--- src/rtl/cache_mem_arbiter.sv ---
// cache_mem_arbiter: shares one system memory bus between the L1 I-cache and
// the L1 D-cache. Only one transaction is in flight at a time. The request
// beats of the granted cache pass straight through to the bus. Matching read
// response beats are routed straight back to it.
//
// Build option: define ARB_ROUND_ROBIN_EN to alternate grants when both caches
// request in the same cycle. When it is left undefined, the D-side wins ties.
module cache_mem_arbiter #(
  parameter int unsigned WORDSIZE = 64,
  parameter int unsigned TAGWIDTH = 13,
  parameter int unsigned BEATS    = 8
) (
  input  logic                clk,
  input  logic                reset,
  // Instruction cache side
  input  logic                i_reqcyc,
  input  logic [WORDSIZE-1:0] i_req,
  input  logic [TAGWIDTH-1:0] i_reqtag,
  output logic                i_reqack,
  output logic                i_respcyc,
  output logic [WORDSIZE-1:0] i_resp,
  output logic [TAGWIDTH-1:0] i_resptag,
  input  logic                i_respack,
  // Data cache side
  input  logic                d_reqcyc,
  input  logic [WORDSIZE-1:0] d_req,
  input  logic [TAGWIDTH-1:0] d_reqtag,
  output logic                d_reqack,
  output logic                d_respcyc,
  output logic [WORDSIZE-1:0] d_resp,
  output logic [TAGWIDTH-1:0] d_resptag,
  input  logic                d_respack,
  // System bus side
  output logic                bus_reqcyc,
  output logic [WORDSIZE-1:0] bus_req,
  output logic [TAGWIDTH-1:0] bus_reqtag,
  input  logic                bus_reqack,
  input  logic                bus_respcyc,
  input  logic [WORDSIZE-1:0] bus_resp,
  input  logic [TAGWIDTH-1:0] bus_resptag,
  output logic                bus_respack
);

  localparam int unsigned CntW    = $clog2(BEATS + 1);
  // The tag MSB is the read flag (1 = line fill, 0 = writeback).
  localparam int unsigned ReadBit = TAGWIDTH - 1;

  typedef enum logic [1:0] {StIdle, StIssue, StWdata, StRdwait} state_e;

  state_e              r_state;
  logic                r_own_d;    // 1: D-cache owns the bus, 0: I-cache
  logic [TAGWIDTH-1:0] r_tag;
  logic [CntW-1:0]     r_cnt;
`ifdef ARB_ROUND_ROBIN_EN
  logic                r_last_d;   // last grant went to the D-side
`endif

  logic                w_own_reqcyc;
  logic [WORDSIZE-1:0] w_own_req;
  logic [TAGWIDTH-1:0] w_own_reqtag;
  logic                w_own_respack;
  logic                w_req_phase;
  logic                w_fwd;
  logic                w_grant_d;

  assign w_own_reqcyc  = r_own_d ? d_reqcyc  : i_reqcyc;
  assign w_own_req     = r_own_d ? d_req     : i_req;
  assign w_own_reqtag  = r_own_d ? d_reqtag  : i_reqtag;
  assign w_own_respack = r_own_d ? d_respack : i_respack;
  assign w_req_phase   = (r_state == StIssue) || (r_state == StWdata);
  // Only beats carrying the issued tag, while a fill is pending, go to the owner.
  assign w_fwd         = (r_state == StRdwait) && bus_respcyc && (bus_resptag == r_tag);

`ifdef ARB_ROUND_ROBIN_EN
  assign w_grant_d = d_reqcyc && (!i_reqcyc || !r_last_d);
`else
  assign w_grant_d = d_reqcyc;
`endif

  // Transaction FSM: grant, address beat, write data beats or read response beats.
  always_ff @(posedge clk) begin
    if (reset) begin
      r_state  <= StIdle;
      r_own_d  <= 1'b0;
      r_tag    <= '0;
      r_cnt    <= '0;
`ifdef ARB_ROUND_ROBIN_EN
      r_last_d <= 1'b0;
`endif
    end else begin
      unique case (r_state)
        StIdle: begin
          if (i_reqcyc || d_reqcyc) begin
            r_own_d  <= w_grant_d;
            r_tag    <= w_grant_d ? d_reqtag : i_reqtag;
            r_cnt    <= '0;
            r_state  <= StIssue;
`ifdef ARB_ROUND_ROBIN_EN
            r_last_d <= w_grant_d;
`endif
          end
        end
        StIssue: begin
          if (bus_reqcyc && bus_reqack) begin
            r_cnt   <= '0;
            r_state <= r_tag[ReadBit] ? StRdwait : StWdata;
          end
        end
        StWdata: begin
          if (bus_reqcyc && bus_reqack) begin
            r_cnt <= r_cnt + 1'b1;
            if (r_cnt == CntW'(BEATS - 1)) r_state <= StIdle;
          end
        end
        StRdwait: begin
          if (w_fwd && w_own_respack) begin
            r_cnt <= r_cnt + 1'b1;
            if (r_cnt == CntW'(BEATS - 1)) r_state <= StIdle;
          end
        end
        default: r_state <= StIdle;
      endcase
    end
  end

  // Request pass-through to the bus and response routing back to the owner.
  always_comb begin
    bus_reqcyc  = w_req_phase && w_own_reqcyc;
    bus_req     = w_req_phase ? w_own_req    : '0;
    bus_reqtag  = w_req_phase ? w_own_reqtag : '0;
    i_reqack    = w_req_phase && !r_own_d && bus_reqack;
    d_reqack    = w_req_phase &&  r_own_d && bus_reqack;
    i_respcyc   = w_fwd && !r_own_d;
    d_respcyc   = w_fwd &&  r_own_d;
    i_resp      = i_respcyc ? bus_resp    : '0;
    i_resptag   = i_respcyc ? bus_resptag : '0;
    d_resp      = d_respcyc ? bus_resp    : '0;
    d_resptag   = d_respcyc ? bus_resptag : '0;
    // Stray beats are swallowed so the bus can never stall on them.
    bus_respack = w_fwd ? w_own_respack : bus_respcyc;
  end

  // A granted cache must keep its request up until the address beat is acked.
  a_hold_reqcyc: assert property (@(posedge clk) disable iff (reset)
    (r_state == StIssue) |-> w_own_reqcyc);

endmodule
--- config.mk ---
export PLATFORM = ihp-sg13g2
export DESIGN_NAME = cache_mem_arbiter
export DESIGN_NICKNAME = d
export VERILOG_FILES = /design/src/rtl/cache_mem_arbiter.sv
export SDC_FILE = /design/constraint.sdc
export NUM_CORES = 1
export LEC_CHECK = 0
export ABC_AREA = 0
export BUFFER_PORTS_ARGS = -buffer_cell sg13g2_buf_2
export CAP_MARGIN = 20
export CORE_UTILIZATION = 30
export CTS_CLUSTER_SIZE = 8
export DETAILED_ROUTE_END_ITERATION = 10
export MAX_ROUTING_LAYER = Metal4
export PLACE_DENSITY = 0.83
export SETUP_SLACK_MARGIN = 0.3
export SLEW_MARGIN = 20
export SYNTH_ARGS = -nofsm -noshare
export SYNTH_HDL_FRONTEND = slang
export SYNTH_SLANG_ARGS = --single-unit
export TNS_END_PERCENT = 100
--- constraint.sdc ---
create_clock -name clk -period 1.22 [get_ports clk]
set_clock_uncertainty 0.1 [all_clocks]
set_input_delay 0.122 -clock clk [delete_from_list [all_inputs] [get_ports clk]]
set_output_delay 0.122 -clock clk [all_outputs]
set_load 0.03 [all_outputs]
==> results of run 1 <==
==> what timing repair did <==
item                                    CTS  global route
endpoints found under the setup margin  257           257
setup buffers                            16            23
pin swaps                                72            73
gates resized for setup                 589            76
==> power groups by stage <==
| stage | clock network, uW | registers (uW) | logic, uW |
|---|---|---|---|
| 6_report | 497 | 992 | 2910 |
| 5_1_grt | 524 | 995 | 2990 |
| 4_1_cts | 480 | 979 | 2550 |
| 3_5_place_dp | 0 | 983 | 1740 |
| 3_3_place_gp | 0 | 980 | 1720 |
| 2_1_floorplan | 0 | 976 | 973 |
==> cell type report <==
type | count | share of cell area (%)
tie cells | 20 | 0.8606
multi-input cells | 377 | 24.28
flip-flops and latches | 20 | 5.884
inverters | 84 | 3.518
clock buffers | 5 | 0.6992
repair buffers | 645 | 64.76
==> logic make-up (layout without fill, tap and decap cells) <==
group | after synthesis | count (layout) | share of synthesized area (%)
other | 1 | 20 | 0.1229
muxes | 3 | 3 | 0.9216
and+or+nand+nor | 237 | 237 | 35.85
buffers and inverters | 133 | 734 | 21.60
AOI/OAI and AO/OA | 123 | 123 | 21.48
xor gates and xnor gates | 14 | 14 | 3.441
DFF | 20 | 20 | 16.59
==> metrics by stage <==
stage | setup TNS, ns | util, % | worst slack [ns]
after floorplan | -21.03 | - | -0.1815
after global placement | -59.68 | 59.14 | -0.3492
after detailed placement | -72.28 | 59.17 | -0.5492
after CTS | -76.99 | 84.27 | -0.4618
after global routing | -133.42 | 88.74 | -0.7619
final | -114.20 | 88.74 | -0.6658
==> worst paths after layout <==
kind                                              end  slack, ns                   start
worst max-delay path                       i_resp[16]      -0.67   r_tag[8]$_SDFFE_PP0P_
worst min-delay path            r_tag[3]$_SDFFE_PP0P_       0.04                   reset
worst max register to register  r_cnt[2]$_SDFFE_PP0P_      -0.49  r_tag[10]$_SDFFE_PP0P_
worst min register to register  r_cnt[3]$_SDFFE_PP0P_       0.22   r_cnt[3]$_SDFFE_PP0P_
==> cells in the final DEF (no fill, tap or decap), types with 19 or more instances in the layout <==
cell type,synthesis,routed
sg13g2_buf_8,13,293
sg13g2_a21oi_1,34,19
sg13g2_and2_2,0,158
sg13g2_buf_1,18,72
sg13g2_tiehi,1,20
sg13g2_inv_2,0,75
sg13g2_a22oi_1,81,81
sg13g2_buf_2,12,256
sg13g2_buf_16,6,28
sg13g2_nor2_2,2,24
==> layer usage <==
| layer | vias to the layer above | share of wire, % | GRT usage [%] |
|---|---|---|---|
| Metal5 | - | 0 | - |
| Metal4 | 0 | 14 | 2.749 |
| Metal1 | 2948 | - | - |
| Metal2 | 3509 | 41 | 43.45 |
| Metal3 | 841 | 45 | 30.18 |
==> flip-flops by register name, summed over array words and instances (netlist names) <==
name     cells
r_own_d      1
r_tag       13
r_state      2
r_cnt        4
==> critical path, stage by stage, from the launching register on <==
cell and delay [ns]:
sg13g2_dfrbpq_1 0.20, sg13g2_xnor2_1 0.12, sg13g2_nand4_1 0.16, sg13g2_buf_2 0.12
sg13g2_or4_1 0.27, sg13g2_nor2_2 0.15, sg13g2_buf_2 0.13, sg13g2_buf_8 0.08
sg13g2_buf_8 0.07, sg13g2_and2_2 0.12, sg13g2_buf_8 0.10
==> flow_metrics.py, run 1 <==
metrics = {
    "place": {
        "place_area_sq_um": 11250,
        "detailed_place_hpwl_mm": 28.49,
        "numPlacedInstances": 1107,
        "place_congestion": 0.9271,
        "numPortBuffers": 475,
    },
    "clocking": {
        "count_of_clock_tree_sinks": 20,
        "postCtsHoldBufs": 0,
        "numCtsBuffers": 5,
        "cts.reportedPaths.clkPinSlew_ns": 0.03,
        "cts-root-buf": "sg13g2_buf_8",
        "worst_skew_pair.late_latency_ns": 0.14,
        "cts_max_path_buffers": 2,
        "cts_tree": "done",
        "cts.htree.levels": 2,
    },
    "layout": {
        "final-instance-count-excl-fill": 1151,
        "insertedDiodeCount": 0,
        "drive_above_1_share_pct": 74.54,
        "flow.area_growth_from_synthesis_pct": 185.4,
        "ff_latch_area_sq_um": 992.5,
        "postLayoutCellArea_sq_um": 16870,
        "multiInputGateArea_sq_um": 4095,
        "nets": 1392,
        "nFillCells": 419,
    },
    "run_status": {
        "violations": "negative setup slack",
        "status": "complete, but fails checks",
    },
    "critical_path": {
        "reg2regPathDepth": 10,
        "critical_path.endpoint_type": "output pin",
        "path_max_fanout": 4,
        "worst-endpoint-arrival_ns": 1.66,
        "cp.required_ns": 1.00,
        "crit_start_category": "flop",
        "timing_worst_setup_path_type": "reg2out",
    },
    "job": {
        "cap_viol_max_count": 0,
    },
    "die": {
        "initial_core_util_pct": 31.09,
        "design.core.area_sq_um": 19010,
        "taps": 0,
        "cell_row_count": 36,
        "design.portCount": 476,
        "die_width_microns": 175.4,
        "floorplan.die_area_sq_um": 30750,
        "die_height_microns": 175.4,
    },
    "route": {
        "avgViaCountPerCell": 6.341,
        "drtIter0Drc": 963,
        "route.detailed.wl_per_inst_microns": 44.18,
        "metal4RoutedLength_mm": 7.042,
        "pre_repair_dr_iteration_count": 5,
        "routed_wirelength_mm": 50.85,
        "vias": 7298,
        "drc_errors": 0,
        "metal3_wirelength_mm": 22.82,
        "number_of_antenna_violating_nets_in_the_routed_design": 0,
        "wl_metal2_mm": 20.99,
    },
    "synthesis": {
        "synth_top_cells_by_area": "sg13g2_and2_1, sg13g2_dfrbpq_1, sg13g2_a22oi_1",
        "seq_area_frac_synth_pct": 16.59,
        "yosys_register_bits": 20,
        "yosys.area.top_type_share_pct": 24.58,
        "synth.yosys.warnings": 1,
        "list_of_most_frequent_post_synthesis_cells": "sg13g2_and2_1, sg13g2_inv_1, sg13g2_a22oi_1",
        "synth_cell_type_count": 30,
        "biggest_area_consumer_among_synthesized_cells": "sg13g2_and2_1",
        "yosysMostFrequentCell": "sg13g2_and2_1",
        "synth_flop_cell": "sg13g2_dfrbpq_1",
        "synthCells": 531,
        "synthesis.area_sq_um": 5910,
        "synth.avg_cell_area_sq_um": 11.13,
    },
    "power": {
        "seq_power_share_pct": 22.6,
        "power.combinational.fraction_pct": 66.1,
        "ir_drop_mv": 4.649,
        "p_leak_uw": 0.4959,
        "intPower_uw": 2781,
        "net_switching_power_uw": 1613,
        "p_sw_share_pct": 36.70,
        "power-per-cell-area_nw_per_um2": 260.5,
        "clock_network_fraction_of_total_power_pct": 11.3,
        "report.power.total_uw": 4395,
    },
    "sta": {
        "setup-violations-final": 256,
        "hold_slack_ns": 0.04295,
        "final_max_slew_viol_count": 0,
        "rsz0062_at_grt": "true",
        "min_period_ns": 1.886,
        "period_share_pct": 154.6,
        "hold_viol_final": 0,
        "achievable-frequency_mhz": 530.3,
        "drv_fanout": 0,
        "fin_ws_ns": -0.6658,
        "tightest_slew_ns": 0.2658,
        "slew_headroom_pct": 89.40,
    },
    "grt": {
        "grt_pass1_wl_mm": 61.70,
        "grt_max_degree": 9,
        "grtUsageTotal_pct": 25.90,
        "via_count_of_the_first_global_routing_pass": 6484,
        "globalRouteOverflowTotal": 0,
        "antenna_violations_before_repair": 0,
    },
    "worst_hold_path": {
        "worstHoldPathCells": 2,
        "worstHoldPathType": "in2reg",
    },
}
(Power assumes the default switching activity.)
==> run 2, diff against run 1 <==
--- a/config.mk
+++ b/config.mk
@@ -8,6 +8,7 @@
 export ABC_AREA = 0
 export BUFFER_PORTS_ARGS = -buffer_cell sg13g2_buf_2
 export CAP_MARGIN = 20
+export CORE_MARGIN = 20
 export CORE_UTILIZATION = 30
 export CTS_CLUSTER_SIZE = 8
 export DETAILED_ROUTE_END_ITERATION = 10
==> run 2 against run 1 <==
  * Critical path type unchanged
  * Combinational power down 4%
  * Largest cell class unchanged
  * Maximum frequency down 2.2%
  * Cell count down 2.0%
  * Critical endpoint is now i_resp[45]
  * Clock-buffer cell count unchanged
  * The run still ends with negative setup slack unresolved
==> flow_metrics.py, run 2 (same netlist as run 1, synthesis figures left out) <==
metrics = {
    "route": {
        "drc_errors": 0,
        "avgViaCountPerCell": 6.182,
        "route.detailed.wl_per_inst_microns": 44.69,
        "pre_repair_dr_iteration_count": 5,
        "routed_wirelength_mm": 50.41,
        "vias": 6973,
        "number_of_antenna_violating_nets_in_the_routed_design": 0,
        "drtIter0Drc": 682,
    },
    "die": {
        "design.portCount": 476,
        "die_height_microns": 180.4,
        "cell_row_count": 36,
        "design.core.area_sq_um": 19070,
        "floorplan.die_area_sq_um": 32530,
        "initial_core_util_pct": 30.98,
        "die_width_microns": 180.4,
        "taps": 0,
    },
    "sta": {
        "setup-violations-final": 245,
        "drv_fanout": 0,
        "tightest_slew_ns": 0.2209,
        "slew_headroom_pct": 91.19,
        "hold_viol_final": 0,
        "fin_ws_ns": -0.7075,
        "min_period_ns": 1.928,
        "period_share_pct": 158.0,
        "hold_slack_ns": 0.07948,
        "fin_tns_setup_ns": -121.73,
        "achievable-frequency_mhz": 518.8,
        "rsz0062_at_grt": "true",
        "final_max_slew_viol_count": 0,
    },
    "layout": {
        "ff_latch_area_sq_um": 997.9,
        "final_core_utilization_pct": 85.43,
        "multiInputGateArea_sq_um": 4088,
        "flip_flop_count_of_the_largest_register_all_copies_and_words_added": 13,
        "layout_commonest_cell": "sg13g2_buf_8",
        "insertedDiodeCount": 0,
        "nFillCells": 487,
        "largestRegisters": "r_tag (13), r_cnt (4), r_state (2)",
        "nets": 1369,
        "registers.top_by_ff_count": "r_tag",
        "flow.area_growth_from_synthesis_pct": 175.7,
        "final-instance-count-excl-fill": 1128,
        "layout.cells.most_common_list": "sg13g2_buf_8, sg13g2_buf_2, sg13g2_and2_2",
        "drive_above_1_share_pct": 75.00,
    },
    "clocking": {
        "cts_max_path_buffers": 2,
        "cts-root-buf": "sg13g2_buf_8",
        "cts.reportedPaths.clkPinSlew_ns": 0.03,
        "count_of_clock_tree_sinks": 20,
        "cts.htree.levels": 2,
        "worst_skew_pair.late_latency_ns": 0.14,
        "numCtsBuffers": 5,
        "cts_tree": "done",
    },
    "worst_hold_path": {
        "worstHoldPathType": "in2reg",
        "min_from": "reset",
        "hold_path_end": "r_cnt[3]$_SDFFE_PP0P_",
        "worstHoldPathCells": 2,
    },
    "critical_path": {
        "critical_path.endpoint_type": "output pin",
        "rrSetupSlack_ns": -0.44,
        "end_of_the_worst_register_to_register_path": "r_cnt[3]$_SDFFE_PP0P_",
        "crit_start_category": "flop",
        "worst-endpoint-arrival_ns": 1.71,
        "timing_worst_setup_path_type": "reg2out",
        "reg2regPathDepth": 10,
        "path_max_fanout": 7,
        "worst_r2r_startpoint": "r_tag[9]$_SDFFE_PP0P_",
        "cp.required_ns": 1.00,
    },
    "run_status": {
        "status": "complete, but fails checks",
        "violations": "negative setup slack",
    },
    "power": {
        "ir_drop_mv": 10.52,
        "power-per-cell-area_nw_per_um2": 261.9,
        "p_leak_uw": 0.5133,
    },
    "grt": {
        "grt_pass1_wl_mm": 56.28,
        "globalRouteOverflowTotal": 0,
        "antenna_violations_before_repair": 0,
        "grt_max_degree": 9,
        "via_count_of_the_first_global_routing_pass": 5961,
        "grtUsageTotal_pct": 22.50,
    },
    "place": {
        "detailed_place_hpwl_mm": 29.69,
        "place_congestion": 0.9515,
        "numPlacedInstances": 1094,
        "numPortBuffers": 475,
        "place_ws_ns": -0.3834,
    },
    "job": {
        "cap_viol_max_count": 0,
    },
}
==> run 2: changes by cell type in the layout (fill, tap and decap cells not counted), sizes merged <==
cell and delta:
buf -23
==> run 2: repair_timing <==
action / 4_1_cts / 5_1_grt
hold buffers: 0 / 0
pin swaps: 12 / 97
endpoints found under the setup margin: 257 / 257
cloned: 0 / 0
setup buffers: 5 / 24
gates resized for setup: 340 / 281
==> run 2: report_power, final <==
part	internal (uW)	total, uW	switching, uW
logic	1440	2780	1340
clock network	302	495	192
registers	961	995	34.3
==> run 2: routing by layer <==
layer	part of all wire (%)	global-route usage [%]	routed length, microns
Metal5	0	-	0
Metal4	13	2.126	6712
Metal3	48	28.36	24000
Metal2	39	35.19	19690
==> run 2: area by class of cell <==
cell class / count / area share, %
clock buffer: 5 / 0.7238
inverter: 84 / 3.619
multi-input combinational: 377 / 25.09
sequential: 20 / 6.125
tie: 20 / 0.8909
timing repair buffer: 622 / 63.55
==> run 2: worst max-delay path by stage <==
stage	start	to	cells after the start	slack (ns)
after floorplan	r_state[1]$_SDFFE_PP0P_	d_resp[46]	9	-0.18
after global placement	r_tag[8]$_SDFFE_PP0P_	d_resp[39]	9	-0.36
after detailed placement	r_tag[8]$_SDFFE_PP0P_	d_resp[8]	9	-0.38
after CTS	r_state[1]$_SDFFE_PP0P_	i_resp[45]	9	-0.49
after global routing	r_tag[9]$_SDFFE_PP0P_	i_resp[45]	10	-0.75
final	r_tag[9]$_SDFFE_PP0P_	i_resp[45]	10	-0.71
==> run 2: worst max-delay path: stages (launching register included) <==
cell and delay (ns):
sg13g2_dfrbpq_2 0.20, sg13g2_xnor2_1 0.16, sg13g2_nand4_1 0.14, sg13g2_buf_2 0.12, sg13g2_or4_1 0.26, sg13g2_nor2_2 0.15, sg13g2_buf_8 0.14, sg13g2_buf_16 0.09
sg13g2_buf_1 0.07, sg13g2_and2_2 0.12, sg13g2_buf_8 0.09
==> run 2: metrics by stage <==
| stage | cell area (sq um) | power (uW) |
|---|---|---|
| detailed placement | 11240 | 2759 |
| CTS | 14030 | 3239 |
| global route | 16290 | 4388 |
| finish | 16290 | 4268 |
| global placement | 11230 | 2727 |
| floorplan | 6639 | 1949 |
==> run 3, diff against run 2 <==
--- a/config.mk
+++ b/config.mk
@@ -5,15 +5,15 @@
 export SDC_FILE = /design/constraint.sdc
 export NUM_CORES = 1
 export LEC_CHECK = 0
-export ABC_AREA = 0
-export BUFFER_PORTS_ARGS = -buffer_cell sg13g2_buf_2
+export ABC_AREA = 1
 export CAP_MARGIN = 20
 export CORE_MARGIN = 20
 export CORE_UTILIZATION = 30
 export CTS_CLUSTER_SIZE = 8
 export DETAILED_ROUTE_END_ITERATION = 10
+export DONT_BUFFER_PORTS = 1
 export MAX_ROUTING_LAYER = Metal4
-export PLACE_DENSITY = 0.83
+export PLACE_DENSITY = 0.53
 export SETUP_SLACK_MARGIN = 0.3
 export SLEW_MARGIN = 20
 export SYNTH_ARGS = -nofsm -noshare
==> run 3 against run 2 <==
  * Die area up 2.6%
  * Critical path type unchanged
  * Wire length is 20% lower
  * Highest routed layer unchanged
  * Largest power group unchanged
  * First-iteration DRC count is 21% lower
  * Cell count decreased by 5.1%
  * Via count shrank 10%
  * Combinational power grew 130%
  * Synthesized area up 3.3%
  * Clock-buffer cell count stayed put
  * Maximum frequency is 1.4% lower
  * The flow still finishes with violations (negative setup slack)
==> flow_metrics.py, run 3 <==
metrics = {
    "layout": {
        "ff_latch_area_sq_um": 985.2,
        "drive_above_1_share_pct": 47.43,
        "postLayoutCellArea_sq_um": 13960,
        "layout_commonest_cell": "sg13g2_buf_8",
        "final-instance-count-excl-fill": 1071,
        "nets": 1312,
        "nFillCells": 835,
        "flow.area_growth_from_synthesis_pct": 128.6,
        "registers.top_by_ff_count": "r_tag",
        "flip_flop_count_of_the_largest_register_all_copies_and_words_added": 13,
        "insertedDiodeCount": 0,
        "layout.cells.most_common_list": "sg13g2_buf_8, sg13g2_inv_1, sg13g2_nor2_2",
        "largestRegisters": "r_tag (13), r_cnt (4), r_state (2)",
        "final_core_utilization_pct": 70.24,
        "multiInputGateArea_sq_um": 4492,
    },
    "clocking": {
        "numCtsBuffers": 5,
        "cts-root-buf": "sg13g2_buf_8",
        "worst_skew_pair.late_latency_ns": 0.14,
        "count_of_clock_tree_sinks": 20,
        "cts.reportedPaths.clkPinSlew_ns": 0.03,
        "cts.htree.levels": 2,
        "cts_tree": "done",
        "cts_max_path_buffers": 2,
    },
    "sta": {
        "drv_fanout": 0,
        "fin_ws_ns": -0.7358,
        "slew_headroom_pct": 85.36,
        "period_share_pct": 160.3,
        "min_period_ns": 1.956,
        "setup-violations-final": 243,
        "final_max_slew_viol_count": 0,
        "tightest_slew_ns": 0.3670,
        "fin_tns_setup_ns": -134.72,
        "achievable-frequency_mhz": 511.3,
        "rsz0062_at_grt": "true",
        "hold_viol_final": 0,
    },
    "die": {
        "design.portCount": 476,
        "taps": 0,
        "initial_core_util_pct": 30.73,
        "design.core.area_sq_um": 19870,
        "die_height_microns": 182.7,
        "die_width_microns": 182.7,
        "floorplan.die_area_sq_um": 33370,
        "cell_row_count": 37,
    },
    "synthesis": {
        "biggest_area_consumer_among_synthesized_cells": "sg13g2_nor2_1",
        "seq_area_frac_synth_pct": 16.04,
        "synth_flop_cell": "sg13g2_dfrbpq_1",
        "synth.avg_cell_area_sq_um": 8.602,
        "synth_top_cells_by_area": "sg13g2_nor2_1, sg13g2_dfrbpq_1, sg13g2_o21ai_1",
        "synth_cell_type_count": 22,
        "yosysMostFrequentCell": "sg13g2_nor2_1",
        "synthCells": 710,
        "synthesis.area_sq_um": 6107,
        "list_of_most_frequent_post_synthesis_cells": "sg13g2_nor2_1, sg13g2_inv_1, sg13g2_o21ai_1",
        "yosys.area.top_type_share_pct": 21.39,
        "yosys_register_bits": 20,
        "synth.yosys.warnings": 1,
    },
    "critical_path": {
        "crit_start_category": "flop",
        "cp.required_ns": 1.00,
        "rrSetupSlack_ns": -0.59,
        "path_max_fanout": 5,
        "end_of_the_worst_register_to_register_path": "r_cnt[2]$_SDFFE_PP0P_",
        "reg2regPathDepth": 18,
        "critical_path.endpoint_type": "output pin",
        "worst_r2r_startpoint": "r_tag[9]$_SDFFE_PP0P_",
        "timing_worst_setup_path_type": "reg2out",
        "worst-endpoint-arrival_ns": 1.73,
    },
    "route": {
        "wl_metal2_mm": 19.07,
        "routed_wirelength_mm": 40.24,
        "drc_errors": 0,
        "route.detailed.wl_per_inst_microns": 37.57,
        "vias": 6277,
        "metal4RoutedLength_mm": 3.347,
        "drtIter0Drc": 542,
        "pre_repair_dr_iteration_count": 5,
        "avgViaCountPerCell": 5.861,
        "number_of_antenna_violating_nets_in_the_routed_design": 0,
        "metal3_wirelength_mm": 17.81,
    },
    "worst_hold_path": {
        "worstHoldPathType": "in2reg",
        "worstHoldPathCells": 2,
        "min_from": "d_reqcyc",
        "hold_path_end": "r_own_d$_SDFFE_PP0P_",
    },
    "run_status": {
        "status": "complete, but fails checks",
        "violations": "negative setup slack",
    },
    "job": {
        "cap_viol_max_count": 0,
    },
    "grt": {
        "grt_pass1_wl_mm": 49.59,
        "grt_max_degree": 30,
        "globalRouteOverflowTotal": 0,
        "antenna_violations_before_repair": 0,
        "via_count_of_the_first_global_routing_pass": 5566,
        "grtUsageTotal_pct": 18.88,
    },
    "place": {
        "detailed_place_hpwl_mm": 29.10,
        "numPortBuffers": 0,
        "place_area_sq_um": 11150,
        "place_congestion": 0.8870,
        "numPlacedInstances": 1025,
    },
    "power": {
        "ir_drop_mv": 21.55,
        "p_leak_uw": 0.5917,
        "power-per-cell-area_nw_per_um2": 583.8,
    },
}
[run 3: through the flow]
| stage | setup WS (ns) | total power (uW) | hold slack [ns] |
|---|---|---|---|
| 2_1_floorplan | -0.3798 | 3860 | 0.1750 |
| 3_3_place_gp | -0.3282 | 6102 | 0.08211 |
| 3_5_place_dp | -0.3955 | 6148 | 0.08319 |
| 4_1_cts | -0.5068 | 7916 | 0.01519 |
| 5_1_grt | -0.8212 | 8534 | 0.02188 |
| 6_report | -0.7358 | 8149 | 0.002542 |
[run 3: cells by family after synthesis]
family	after synthesis	share of synthesized area [%]
AOI/OAI and AO/OA	130	19.49
buffers and inverters	227	22.34
and+or+nand+nor	321	39.39
xor gates and xnor gates	11	2.614
other	1	0.1188
DFF	20	16.04
[run 3: layout make-up]
cell class	instances	area share [%]
repair buffers	383	51.72
multi-input cells	462	32.19
inverters	181	7.149
flip-flops and latches	20	7.058
tie cells	20	1.040
clock buffers	5	0.8449
[run 3: power breakdown]
group	internal, uW	switching [uW]	total, uW
logic	3190	3270	6460
registers	1140	79.8	1220
clock network	302	176	478
total	4630	3520	8150
[run 3: worst max-delay path: stages (launching register included)]
cell and delay (ns):
sg13g2_dfrbpq_2 0.19, sg13g2_xnor2_1 0.12, sg13g2_inv_1 0.05, sg13g2_a221oi_1 0.11, sg13g2_nand2b_1 0.12, sg13g2_nor3_2 0.09, sg13g2_nand4_1 0.16, sg13g2_buf_2 0.14
sg13g2_nor2_2 0.12, sg13g2_inv_4 0.09, sg13g2_buf_4 0.10, sg13g2_buf_8 0.08, sg13g2_nor2_2 0.11, sg13g2_buf_8 0.12
[run 3: how the worst max path moves through the flow]
stage / startpoint / cells after the start / endpoint / slack (ns)
3_5_place_dp: r_tag[9]$_SDFFE_PP0P_ / 13 / i_resp[5] / -0.40
6_report: r_tag[9]$_SDFFE_PP0P_ / 13 / i_resp[62] / -0.74
4_1_cts: r_tag[9]$_SDFFE_PP0P_ / 13 / i_resp[59] / -0.51
3_3_place_gp: r_tag[9]$_SDFFE_PP0P_ / 13 / i_resp[18] / -0.33
5_1_grt: r_tag[9]$_SDFFE_PP0P_ / 13 / i_resp[62] / -0.82
2_1_floorplan: r_state[1]$_SDFFE_PP0P_ / 11 / r_state[0]$_SDFFE_PP0P_ / -0.38
[run 3: routing by layer]
layer   part of all wire [%]  global-route usage, %
Metal4                   8.3                 0.2698
Metal3                    44                  21.24
Metal5                     0                      -
Metal2                    47                  34.41
[run 3: timing repair]
action | 4_1_cts | 5_1_grt
setup buffers | 29 | 11
endpoints found under the setup margin | 257 | 257
hold endpoints to repair | 6 | 0
pin swaps | 29 | 29
hold buffers | 1 | 0
gates cloned | 0 | 0
gates resized for setup | 236 | 106
